`config.mk`:
```
export PLATFORM = ihp-sg13g2
export DESIGN_NAME = alu_multicycle_flat
export DESIGN_NICKNAME = d
export VERILOG_FILES = /design/src/rtl/alu_multicycle_pkg.sv /design/src/rtl/alu_multicycle_if.sv /design/src/rtl/alu_multicycle_muldiv_core.sv /design/src/rtl/alu_multicycle.sv /design/src/flat_wrapper.sv
export SDC_FILE = /design/constraint.sdc
export NUM_CORES = 1
export LEC_CHECK = 0
export BUFFER_PORTS_ARGS = -buffer_cell sg13g2_buf_2
export CORE_ASPECT_RATIO = 1.2
export CORE_MARGIN = 35
export CORE_UTILIZATION = 52
export DETAILED_ROUTE_END_ITERATION = 8
export PLACE_DENSITY = 0.7
export REMOVE_ABC_BUFFERS = 1
export SYNTH_ARGS = -nofsm -noshare
export SYNTH_HDL_FRONTEND = slang
export SYNTH_SLANG_ARGS = --single-unit
```
`constraint.sdc`:
```
create_clock -name clk -period 6.1 [get_ports clk]
set_clock_uncertainty 0.15 [all_clocks]
set_input_delay 0.305 -clock clk [delete_from_list [all_inputs] [get_ports clk]]
set_output_delay 0.305 -clock clk [all_outputs]
set_load 0.01 [all_outputs]
```
`src/rtl/alu_multicycle_pkg.sv`:
```
// Shared definitions for the multi-cycle ALU: opcodes, flag bit positions,
// controller states and the common flag-packing helper.
package alu_multicycle_pkg;

    localparam int WIDTH    = 16;
    localparam int ITER_CNT = 16;

    localparam logic [3:0] OP_ADD = 4'd0;
    localparam logic [3:0] OP_SUB = 4'd1;
    localparam logic [3:0] OP_AND = 4'd2;
    localparam logic [3:0] OP_OR  = 4'd3;
    localparam logic [3:0] OP_XOR = 4'd4;
    localparam logic [3:0] OP_NOT = 4'd5;
    localparam logic [3:0] OP_SHL = 4'd6;
    localparam logic [3:0] OP_SHR = 4'd7;
    localparam logic [3:0] OP_MUL = 4'd8;
    localparam logic [3:0] OP_DIV = 4'd9;
    localparam logic [3:0] OP_MOD = 4'd10;

    localparam int FLAG_Z = 0;
    localparam int FLAG_N = 1;
    localparam int FLAG_C = 2;
    localparam int FLAG_V = 3;

    typedef enum logic [1:0] {
        S_IDLE,
        S_EXEC,
        S_ITER,
        S_DONE
    } state_t;

    function automatic logic [3:0] makeFlags(input logic [WIDTH-1:0] r,
                                             input logic c,
                                             input logic v);
        logic [3:0] f;
        f         = '0;
        f[FLAG_Z] = (r == '0);
        f[FLAG_N] = r[WIDTH-1];
        f[FLAG_C] = c;
        f[FLAG_V] = v;
        return f;
    endfunction

endpackage

```
`src/rtl/alu_multicycle_if.sv`:
```
// Request/response bundle between the controller and the ALU.
interface alu_multicycle_if;
    import alu_multicycle_pkg::*;

    logic             start;
    logic [3:0]       opcode;
    logic [WIDTH-1:0] operand_a;
    logic [WIDTH-1:0] operand_b;
    logic [WIDTH-1:0] result;
    logic [3:0]       ALU_flags;
    logic             ALU_ready;
    logic             busy;

    modport master (
        output start, opcode, operand_a, operand_b,
        input  result, ALU_flags, ALU_ready, busy
    );

    modport slave (
        input  start, opcode, operand_a, operand_b,
        output result, ALU_flags, ALU_ready, busy
    );

endinterface

```
`src/rtl/alu_multicycle_muldiv_core.sv`:
```
// Iterative datapath: shift-add multiply and restoring divide run side by side,
// one bit per step; the owner picks the product, quotient or remainder.
module alu_multicycle_muldiv_core
    import alu_multicycle_pkg::*;
#(
    parameter int W = WIDTH,
    parameter int N = ITER_CNT
) (
    input  logic           clk,
    input  logic           rst_n,
    input  logic           load_i,
    input  logic           step_i,
    input  logic [W-1:0]   a_i,
    input  logic [W-1:0]   b_i,
    output logic           done_o,
    output logic [2*W-1:0] product_o,
    output logic [W-1:0]   quotient_o,
    output logic [W-1:0]   remainder_o
);

    localparam int CW = $clog2(N + 1);

    logic [CW-1:0]  cnt_q;
    logic [2*W-1:0] acc_q;
    logic [2*W-1:0] mcand_q;
    logic [W-1:0]   mplier_q;
    logic [W-1:0]   rem_q;
    logic [W-1:0]   quo_q;
    logic [W-1:0]   divisor_q;

    logic [W:0] shifted_d;
    logic [W:0] trial_d;

    // Restoring step: a clear top bit of the trial means the divisor fitted.
    assign shifted_d = {rem_q, quo_q[W-1]};
    assign trial_d   = shifted_d - {1'b0, divisor_q};

    assign done_o      = (cnt_q == CW'(N));
    assign product_o   = acc_q;
    assign quotient_o  = quo_q;
    assign remainder_o = rem_q;

    always_ff @(posedge clk or negedge rst_n) begin
        if (!rst_n) begin
            cnt_q     <= '0;
            acc_q     <= '0;
            mcand_q   <= '0;
            mplier_q  <= '0;
            rem_q     <= '0;
            quo_q     <= '0;
            divisor_q <= '0;
        end else if (load_i) begin
            cnt_q     <= '0;
            acc_q     <= '0;
            mcand_q   <= {{W{1'b0}}, a_i};
            mplier_q  <= b_i;
            rem_q     <= '0;
            quo_q     <= a_i;
            divisor_q <= b_i;
        end else if (step_i && !done_o) begin
            cnt_q    <= cnt_q + CW'(1);
            if (mplier_q[0]) begin
                acc_q <= acc_q + mcand_q;
            end
            mcand_q  <= mcand_q << 1;
            mplier_q <= mplier_q >> 1;
            if (!trial_d[W]) begin
                rem_q <= trial_d[W-1:0];
                quo_q <= {quo_q[W-2:0], 1'b1};
            end else begin
                rem_q <= shifted_d[W-1:0];
                quo_q <= {quo_q[W-2:0], 1'b0};
            end
        end
    end

endmodule

```
`src/rtl/alu_multicycle.sv`:
```
// 16-bit multi-cycle ALU: controller FSM, single-cycle ops, flag generation and
// registered outputs; MUL/DIV/MOD are delegated to the iterative core.
module alu_multicycle
    import alu_multicycle_pkg::*;
(
    input logic              clk,
    input logic              rst_n,
    alu_multicycle_if.slave  bus
);

    state_t           state_q;
    logic [3:0]       op_q;
    logic [WIDTH-1:0] a_q;
    logic [WIDTH-1:0] b_q;
    logic [WIDTH-1:0] result_q;
    logic [3:0]       flags_q;
    logic             ready_q;
    logic             busy_q;

    logic               coreLoad;
    logic               coreDone;
    logic [2*WIDTH-1:0] product;
    logic [WIDTH-1:0]   quotient;
    logic [WIDTH-1:0]   remainder;
    logic               iterReq;

    logic [WIDTH:0]   sum17;
    logic [WIDTH:0]   diff17;
    logic [WIDTH-1:0] execRes;
    logic             execC;
    logic             execV;
    logic [WIDTH-1:0] iterRes;
    logic             iterC;

    // MUL always iterates; DIV/MOD by zero take the one-cycle error path.
    assign iterReq  = (bus.opcode == OP_MUL) ||
                      (((bus.opcode == OP_DIV) || (bus.opcode == OP_MOD)) && (bus.operand_b != '0));
    assign coreLoad = (state_q == S_IDLE) && bus.start && iterReq;

    alu_multicycle_muldiv_core #(.W(WIDTH), .N(ITER_CNT)) u_core (
        .clk         (clk),
        .rst_n       (rst_n),
        .load_i      (coreLoad),
        .step_i      (state_q == S_ITER),
        .a_i         (bus.operand_a),
        .b_i         (bus.operand_b),
        .done_o      (coreDone),
        .product_o   (product),
        .quotient_o  (quotient),
        .remainder_o (remainder)
    );

    assign sum17  = {1'b0, a_q} + {1'b0, b_q};
    assign diff17 = {1'b0, a_q} - {1'b0, b_q};

    always_comb begin
        execRes = '0;
        execC   = 1'b0;
        execV   = 1'b0;
        case (op_q)
            OP_ADD: begin
                execRes = sum17[WIDTH-1:0];
                execC   = sum17[WIDTH];
                execV   = (a_q[WIDTH-1] == b_q[WIDTH-1]) && (execRes[WIDTH-1] != a_q[WIDTH-1]);
            end
            OP_SUB: begin
                execRes = diff17[WIDTH-1:0];
                execC   = diff17[WIDTH];
                execV   = (a_q[WIDTH-1] != b_q[WIDTH-1]) && (execRes[WIDTH-1] != a_q[WIDTH-1]);
            end
            OP_AND: execRes = a_q & b_q;
            OP_OR:  execRes = a_q | b_q;
            OP_XOR: execRes = a_q ^ b_q;
            OP_NOT: execRes = ~a_q;
            OP_SHL: begin
                execRes = {a_q[WIDTH-2:0], 1'b0};
                execC   = a_q[WIDTH-1];
            end
            OP_SHR: begin
                execRes = {1'b0, a_q[WIDTH-1:1]};
                execC   = a_q[0];
            end
            OP_DIV, OP_MOD: begin
                execRes = '1;
                execV   = 1'b1;
            end
            default: begin
                execRes = '0;
                execV   = 1'b1;
            end
        endcase
    end

    always_comb begin
        iterRes = product[WIDTH-1:0];
        iterC   = 1'b0;
        case (op_q)
            OP_DIV:  iterRes = quotient;
            OP_MOD:  iterRes = remainder;
            default: iterC   = |product[2*WIDTH-1:WIDTH];
        endcase
    end

    // Outputs change only when entering DONE, so they hold through ITER.
    always_ff @(posedge clk or negedge rst_n) begin
        if (!rst_n) begin
            state_q  <= S_IDLE;
            op_q     <= '0;
            a_q      <= '0;
            b_q      <= '0;
            result_q <= '0;
            flags_q  <= '0;
            ready_q  <= 1'b0;
            busy_q   <= 1'b0;
        end else begin
            case (state_q)
                S_IDLE: begin
                    ready_q <= 1'b0;
                    if (bus.start) begin
                        op_q    <= bus.opcode;
                        a_q     <= bus.operand_a;
                        b_q     <= bus.operand_b;
                        busy_q  <= 1'b1;
                        state_q <= iterReq ? S_ITER : S_EXEC;
                    end
                end
                S_EXEC: begin
                    result_q <= execRes;
                    flags_q  <= makeFlags(execRes, execC, execV);
                    ready_q  <= 1'b1;
                    state_q  <= S_DONE;
                end
                S_ITER: begin
                    if (coreDone) begin
                        result_q <= iterRes;
                        flags_q  <= makeFlags(iterRes, iterC, 1'b0);
                        ready_q  <= 1'b1;
                        state_q  <= S_DONE;
                    end
                end
                default: begin
                    ready_q <= 1'b0;
                    busy_q  <= 1'b0;
                    state_q <= S_IDLE;
                end
            endcase
        end
    end

    assign bus.result    = result_q;
    assign bus.ALU_flags = flags_q;
    assign bus.ALU_ready = ready_q;
    assign bus.busy      = busy_q;

endmodule
```
`src/flat_wrapper.sv`:
```
// flat-port wrapper written by rule: the top's interface ports become plain ports
module alu_multicycle_flat import alu_multicycle_pkg::*;
  (clk, rst_n, bus_start, bus_opcode, bus_operand_a, bus_operand_b, bus_result, bus_ALU_flags, bus_ALU_ready, bus_busy);
  alu_multicycle_if bus_i ();
  input logic clk;
  input logic rst_n;
  input wire logic [$bits(bus_i.start)-1:0] bus_start;
  input wire logic [$bits(bus_i.opcode)-1:0] bus_opcode;
  input wire logic [$bits(bus_i.operand_a)-1:0] bus_operand_a;
  input wire logic [$bits(bus_i.operand_b)-1:0] bus_operand_b;
  output wire logic [$bits(bus_i.result)-1:0] bus_result;
  output wire logic [$bits(bus_i.ALU_flags)-1:0] bus_ALU_flags;
  output wire logic [$bits(bus_i.ALU_ready)-1:0] bus_ALU_ready;
  output wire logic [$bits(bus_i.busy)-1:0] bus_busy;
  assign bus_i.start = bus_start;
  assign bus_i.opcode = bus_opcode;
  assign bus_i.operand_a = bus_operand_a;
  assign bus_i.operand_b = bus_operand_b;
  assign bus_result = bus_i.result;
  assign bus_ALU_flags = bus_i.ALU_flags;
  assign bus_ALU_ready = bus_i.ALU_ready;
  assign bus_busy = bus_i.busy;
  alu_multicycle u_core (.clk(clk), .rst_n(rst_n), .bus(bus_i));
endmodule
```
==> metrics.txt, run 1 <==
via count=14249; DP HPWL=between 40000 and 50000 um; max-cap violation count=0; Post-DRT Antenna Nets=0; Area Growth Syn to Fin=6.04%; Resized Gates After CTS=0; Max Freq=330 MHz; mux contribution to synthesized area=0.0386; Initial DRC Count=between 900 and 1000; CP Capture Type=flip-flop; drt pass-1 iters=4; initial antenna violation count=0; max-fanout violation count=1; Post-Syn Area per Cell=13.4 sq um; htree depth=5; final worst-path cycle share=0.496; Root Driver=buf_8; clk sinks=between 150 and 200; Reg clk slew, reported paths=0.03 ns; vias per cell=roughly 7.1; CP arrival=3.12 ns; CTS Buf Count=a little under 50; worst vdd ir=4250 uV; failing checks=max-fanout violations; Required @ worst endpoint=slightly above 6 ns; Hold Vio Cnt, Final=0; gr ovfl total=0; post-synthesis compound-gate area fraction=0.199; IO buf count=60; Hold-fix buffers, CTS=28; die width=approximately 280 um; DRC violations left=0; Tightest Pin Transition=0.638 ns; WL final=60800 um; tapcell count=0; total I/O pin count=slightly above 60; CTS tree=done; largest net degree at the start of global routing=17; ANT cells=0; xor/xnor cell area share of the yosys netlist=0.0468; Pwr Density=265 mW/mm^2; die area=0.0872 sq mm; Final #Nets=2053; Core Area=0.0497 sq mm; layout cell share with drive strength beyond 1=0.0621; vias in the first global route=13575; GPL Wtd Cong=between 0.5 and 0.6; top cell type's share of synthesized area=0.357; largest family of logic cells by synthesized area=simple AND/OR/NAND/NOR gates; Lkg Pwr=1.51 uW; Slew Limit Fails=0; Setup crit start kind=flip-flop; CTS Buffer Depth=3; #FFs+latches synth=192; per-cell routed wire length=30.2 um; Syn Inst Count=1960; # rows=64; R2R Setup Slk=3.07 ns; worst hold path type=input port to flip-flop; first-pass GRT wire length=about 93000 um; post-CTS setup buffers=0; post-route setup TNS=0 ns; Cell Area, Synth=0.0263 sq mm; fillers=2783; Post-synth top flop=dfrbpq_1; sequential share of the synthesized area=0.357; YS warnings=1; simple-gate area share of the yosys netlist=0.256; top cells by area, synth=dfrbpq_1 (36%), o21ai_1 (7.2%), buf_1 (5.6%), nand2_1 (5.5%), a21oi_1 (4.2%); clock latency on the worst-skew pair=0.38 ns; Final min period=3.03 ns; critical path class=flip-flop to flip-flop; die height=317 um; cell taking the most area after synthesis=dfrbpq_1; RSZ-0062 raised after global routing=no; number of setup violations in the final report=0; Slew headroom=0.746; Total GRT Usage=0.0897; peak fanout along the critical path=8; post-synthesis cell type count=37; Initial Util=0.530; Final Hold Slack=~0.015 ns; outcome=complete, but fails checks
logic make-up (layout without fill, tap and decap cells):
logic type,after synthesis,after routing
xor+xnor,85,85
compound gates,508,508
simple gates,764,764
buf+inv,355,407
mux,56,56
flops,192,192
report_power, final:
group	internal, uW	switching, uW
Sequential	2460	441
Combinational	1290	2030
Clock	779	403
synth_stat cells (2+ instances only):
cell type	number
nand4_1	45
dfrbpq_1	192
and2_1	61
buf_2	35
or3_1	7
nor4_1	20
a21oi_1	121
nor3_2	4
and3_1	8
or2_1	25
o21ai_1	208
or4_1	18
nand2_1	201
nand2_2	2
inv_1	95
nor3_1	53
buf_1	205
nand3b_1	7
nor2_1	127
xnor2_1	58
nand3_1	108
and4_1	7
a21oi_2	4
a22oi_1	63
nand2b_1	38
buf_8	8
inv_2	2
buf_4	9
nor2b_1	29
nor4_2	2
xor2_1	27
mux2_1	56
a221oi_1	58
a21o_1	54
path summary, 6_finish.rpt:
kind / startpoint / end / cells past startpoint
worst max-delay path: u_core.a_q[0] / u_core.bus.ALU_flags[0] / 12
worst min-delay path: bus_operand_a[10] / u_core.a_q[10] / 2
worst max register to register: u_core.a_q[0] / u_core.bus.ALU_flags[0] / 12
worst min register to register: u_core.bus.result[13] / u_core.bus.result[13] / 2
max in group asynchronous: rst_n / u_core.a_q[11] / 8
min in group asynchronous: rst_n / u_core.u_core.divisor_q[1] / 2
critical path, stage by stage (launching register included):
cell	delay (ns)
dfrbpq_1	0.29
nor2b_1	0.12
o21ai_1	0.20
a21oi_1	0.16
nand3_1	0.07
nand4_1	0.54
o21ai_1	0.24
nand2_2	0.14
a221oi_1	0.16
inv_1	0.05
nor4_1	0.41
nand4_1	0.22
o21ai_1	0.13
layout by cell type (no fill, tap or decap), types with 60 or more instances in the layout:
master and count:
a21oi_1 121, nand3_1 108, buf_1 173, and2_1 61, nand2_1 201, a22oi_1 63, dfrbpq_1 192, nor2_1 127
o21ai_1 208, buf_2 60, inv_1 95
layer usage:
metal / vias up / wire length, um / GRT usage / share of wire
Metal1: 6991 / - / - / -
Metal2: 6686 / 29700 / 0.221 / 0.49
Metal4: 11 / 4290 / 0.00679 / 0.071
Metal3: 561 / 26700 / 0.140 / 0.44
Metal5: - / 85 / 0 / 0.0014
state kept, by name, summed over array words and instances, names as in the netlist:
register,flops
u_core.u_core.mcand_q,32
u_core.u_core.product_o,32
u_core.a_q,16
u_core.b_q,16
u_core.u_core.divisor_q,16
u_core.u_core.mplier_q,16
u_core.u_core.quotient_o,16
u_core.u_core.remainder_o,16
u_core.bus.result,15
u_core.u_core.cnt_q,5
u_core.bus.ALU_flags,4
u_core.op_q,4
u_core.state_q,2
u_core.bus.ALU_ready,1
u_core.bus.busy,1
area by class of cell:
type                            count  area, sq um  area share
Multi-Input combinational cell   1413        14200       0.510
Timing Repair Buffer              261         2260      0.0808
Inverter                           97          532      0.0190
Clock buffer                       49         1500      0.0538
Sequential cell                   192         9410       0.337
metrics by stage:
step / total power (uW) / util / instances / worst slack, ns / area [sq um]
floorplan: 5070 / - / 1702 / 1.27 / 24200
global placement: 6060 / 0.523 / 1935 / 3.22 / 26000
detailed placement: 6140 / 0.523 / 1935 / 3.15 / 26000
CTS: 7350 / 0.562 / 2012 / 3.14 / 27900
global route: 7850 / 0.562 / 2012 / 2.84 / 27900
finish: 7410 / 0.562 / 2012 / 3.07 / 27900
No activity file was read; power rests on OpenSTA's default activity.
==> run 2: changes to the inputs <==
- ABC_AREA: unset -> 1
- PLACE_DENSITY: 0.7 -> 0.74
- clock period: 6.1 -> 2.4 ns (I/O delays scaled with it)
==> run 2 against run 1 <==
Compared with the run above:
- the flow finishes with violations (max-fanout violations, negative setup slack)
- setup slack got worse by 3.5 ns
- critical endpoint is now u_core.u_core.remainder_o[0]
- combinational power grew to 2.9 times the previous value
- clock-buffer cell count did not move
- critical path depth grew 13
- fmax increased by 5.4%
- synthesized area is 16% lower
- non-clock buffer count is 328 higher
- clock power rose to 2.6 times the previous value
- die area fell by 13%
- critical path type unchanged
- register-to-register slack worse by 3.5 ns
- via count increased by 0.69%
==> metrics.txt, run 2 <==
outcome=complete, but fails checks; failing checks=max-fanout violations, negative setup slack; worst hold path endpoint=u_core.bus.result[8]; Post-DRT Antenna Nets=0; die area=approximately 0.076 sq mm; layout cell share with drive strength beyond 1=0.140; reg-to-reg endpoint=u_core.u_core.remainder_o[0]; GPL Wtd Cong=0.530; # rows=58; Tightest Pin Transition=0.370 ns; synth cell count leaders=nand2_1 (327), inv_1 (217), o21ai_1 (198); top cells by area, synth=dfrbpq_1 (43%), nand2_1 (11%), o21ai_1 (8.2%), nor2_1 (5.8%), inv_1 (5.4%); Max Freq=348 MHz; Syn Inst Count=1677; R2R cell count=25; drt pass-1 iters=5; Core Util, Final=0.685; Lkg Pwr=between 1 and 1.5 uW; Initial Util=0.535; placed insts=1930; vias per cell=6.41; via count=14348; CTS Buffer Depth=3; per-cell routed wire length=27.9 um; Core Area=0.0411 sq mm; worst hold path type=flip-flop to flip-flop; Final #Nets=2280; R2R Setup Slk=-0.47 ns; tapcell count=0; worst vdd ir=about 23000 uV; vias in the first global route=between 10000 and 15000; cell taking the most area after synthesis=dfrbpq_1; commonest non-fill, non-tap cell in the layout=buf_1; multi-input logic area=0.0109 sq mm; DP HPWL=43000 um; Pwr Density=between 600 and 700 mW/mm^2; #FFs+latches synth=192; CTS Buf Count=49; number of setup violations in the final report=33; initial antenna violation count=0; max-cap violation count=0; Initial DRC Count=1240; first-pass GRT wire length=96500 um; most frequent cells in the layout=buf_1 (435), nand2_1 (301), inv_1 (217), o21ai_1 (198), dfrbpq_1 (185); Final min period=2.87 ns; htree depth=5; Root Driver=buf_8; gr ovfl total=0; final worst-path cycle share=1.20; Worst path max stage delay=0.19 ns; post-placement setup slack=-0.180 ns; largest net degree at the start of global routing=17; count leader, synth=nand2_1; CP arrival=2.97 ns; peak fanout along the critical path=7; post-synthesis cell type count=37; post-route setup TNS=-8.96 ns; WL final=62500 um; total I/O pin count=61; top cell type's share of synthesized area=0.427; post-route insts no fill=2239; CP Capture Type=flip-flop; Post-Syn Area per Cell=13.1 sq um; max-fanout violation count=1; CTS tree=done; slowest library cell on the worst path=dfrbpq_1; WHS Path Cells=2; sequential share of the synthesized area=0.427; IO buf count=60; Area Growth Syn to Fin=28.0%; Total GRT Usage=0.107; Cell Area, Synth=between 0.02 and 0.025 sq mm; Reg clk slew, reported paths=roughly 0.030 ns; Hold Vio Cnt, Final=0; final setup margin=-0.472 ns; Required @ worst endpoint=2.49 ns; Slew Limit Fails=0; fillers=1925; FF-to-FF Start=u_core.u_core.divisor_q[1]; die width=258 um; clock latency on the worst-skew pair=0.38 ns; register area=0.00942 sq mm; clk sinks=roughly 190; Post-synth top flop=dfrbpq_1; YS warnings=1; ANT cells=0; DRC violations left=0; critical path class=flip-flop to flip-flop; Setup crit start kind=flip-flop; die height=roughly 300 um; RSZ-0062 raised after global routing=yes; hold path start=u_core.bus.result[8]; Slew headroom=0.853
## run 2: changes by cell type in the layout (fill, tap and decap cells not counted), moves of 46 or more
cell and delta:
nand2_1 +100, a21o_1 -46, buf_1 +262, mux2_1 -47
nand2_2 +85, and2_1 -60, inv_1 +122
## run 2: critical path: cells and delay by family, from the launching register on
family / cells / cell delay, ns
AO/OA/AOI/OAI: 11 / 1.17
XOR/XNOR: 2 / 0.25
buffers and inverters: 2 / 0.16
flip-flops: 1 / 0.19
AND/OR/NAND/NOR: 10 / 0.83
## run 2: metrics by stage
step	cell area, sq um	power (uW)	hold WS (ns)
floorplan	21400	11800	0.0670
global placement	23900	14400	0.128
detailed placement	23900	14600	0.135
CTS	28500	18900	0.109
global route	28200	20800	0.121
finish	28200	19700	0.137
## run 2: area by class of cell
cell class | instances | share of cell area
flip-flops and latches | 192 | 0.334
clock buffers | 49 | 0.0533
repair buffers | 589 | 0.181
inverters | 222 | 0.0437
multi-input cells | 1187 | 0.388
## run 2: how the worst max path moves through the flow
stage	start	end	cells past startpoint
floorplan	u_core.state_q[1]	u_core.u_core.product_o[0]	9
global placement	u_core.op_q[1]	u_core.bus.ALU_flags[0]	20
detailed placement	u_core.u_core.product_o[1]	u_core.u_core.product_o[30]	34
CTS	u_core.b_q[1]	u_core.bus.ALU_flags[0]	24
global route	u_core.u_core.divisor_q[1]	u_core.u_core.remainder_o[0]	25
finish	u_core.u_core.divisor_q[1]	u_core.u_core.remainder_o[0]	25
## run 2: cells by family after synthesis
family,Yosys count,share of synthesized area
AO/OA/AOI/OAI,379,0.171
XOR/XNOR,45,0.0297
buffers and inverters,298,0.0860
flip-flops,192,0.427
multiplexers,9,0.00741
AND/OR/NAND/NOR,754,0.279
## run 2: what timing repair did
action / CTS / global route
hold buffers: 38 / 0
hold endpoints to repair: 104 / 0
setup endpoints to repair: 28 / 50
cloned: 0 / 0
resized for setup: 45 / 65
pin swaps: 38 / 40
setup buffers: 311 / 46
## run 2: where the power goes
part | switching (uW) | internal [uW] | total, uW
sequential | 794 | 6400 | 7200
clock | 1040 | 1980 | 3020
combinational | 5550 | 3940 | 9480
## run 2: layer usage
layer | wire length [um] | vias to the layer above | global-route usage | share of wire
Metal1 | - | 6755 | - | -
Metal2 | 30200 | 6569 | 0.271 | 0.48
Metal3 | 23800 | 1005 | 0.144 | 0.38
Metal4 | 8470 | 19 | 0.0284 | 0.14
Metal5 | 32 | - | 0 | 0.00051
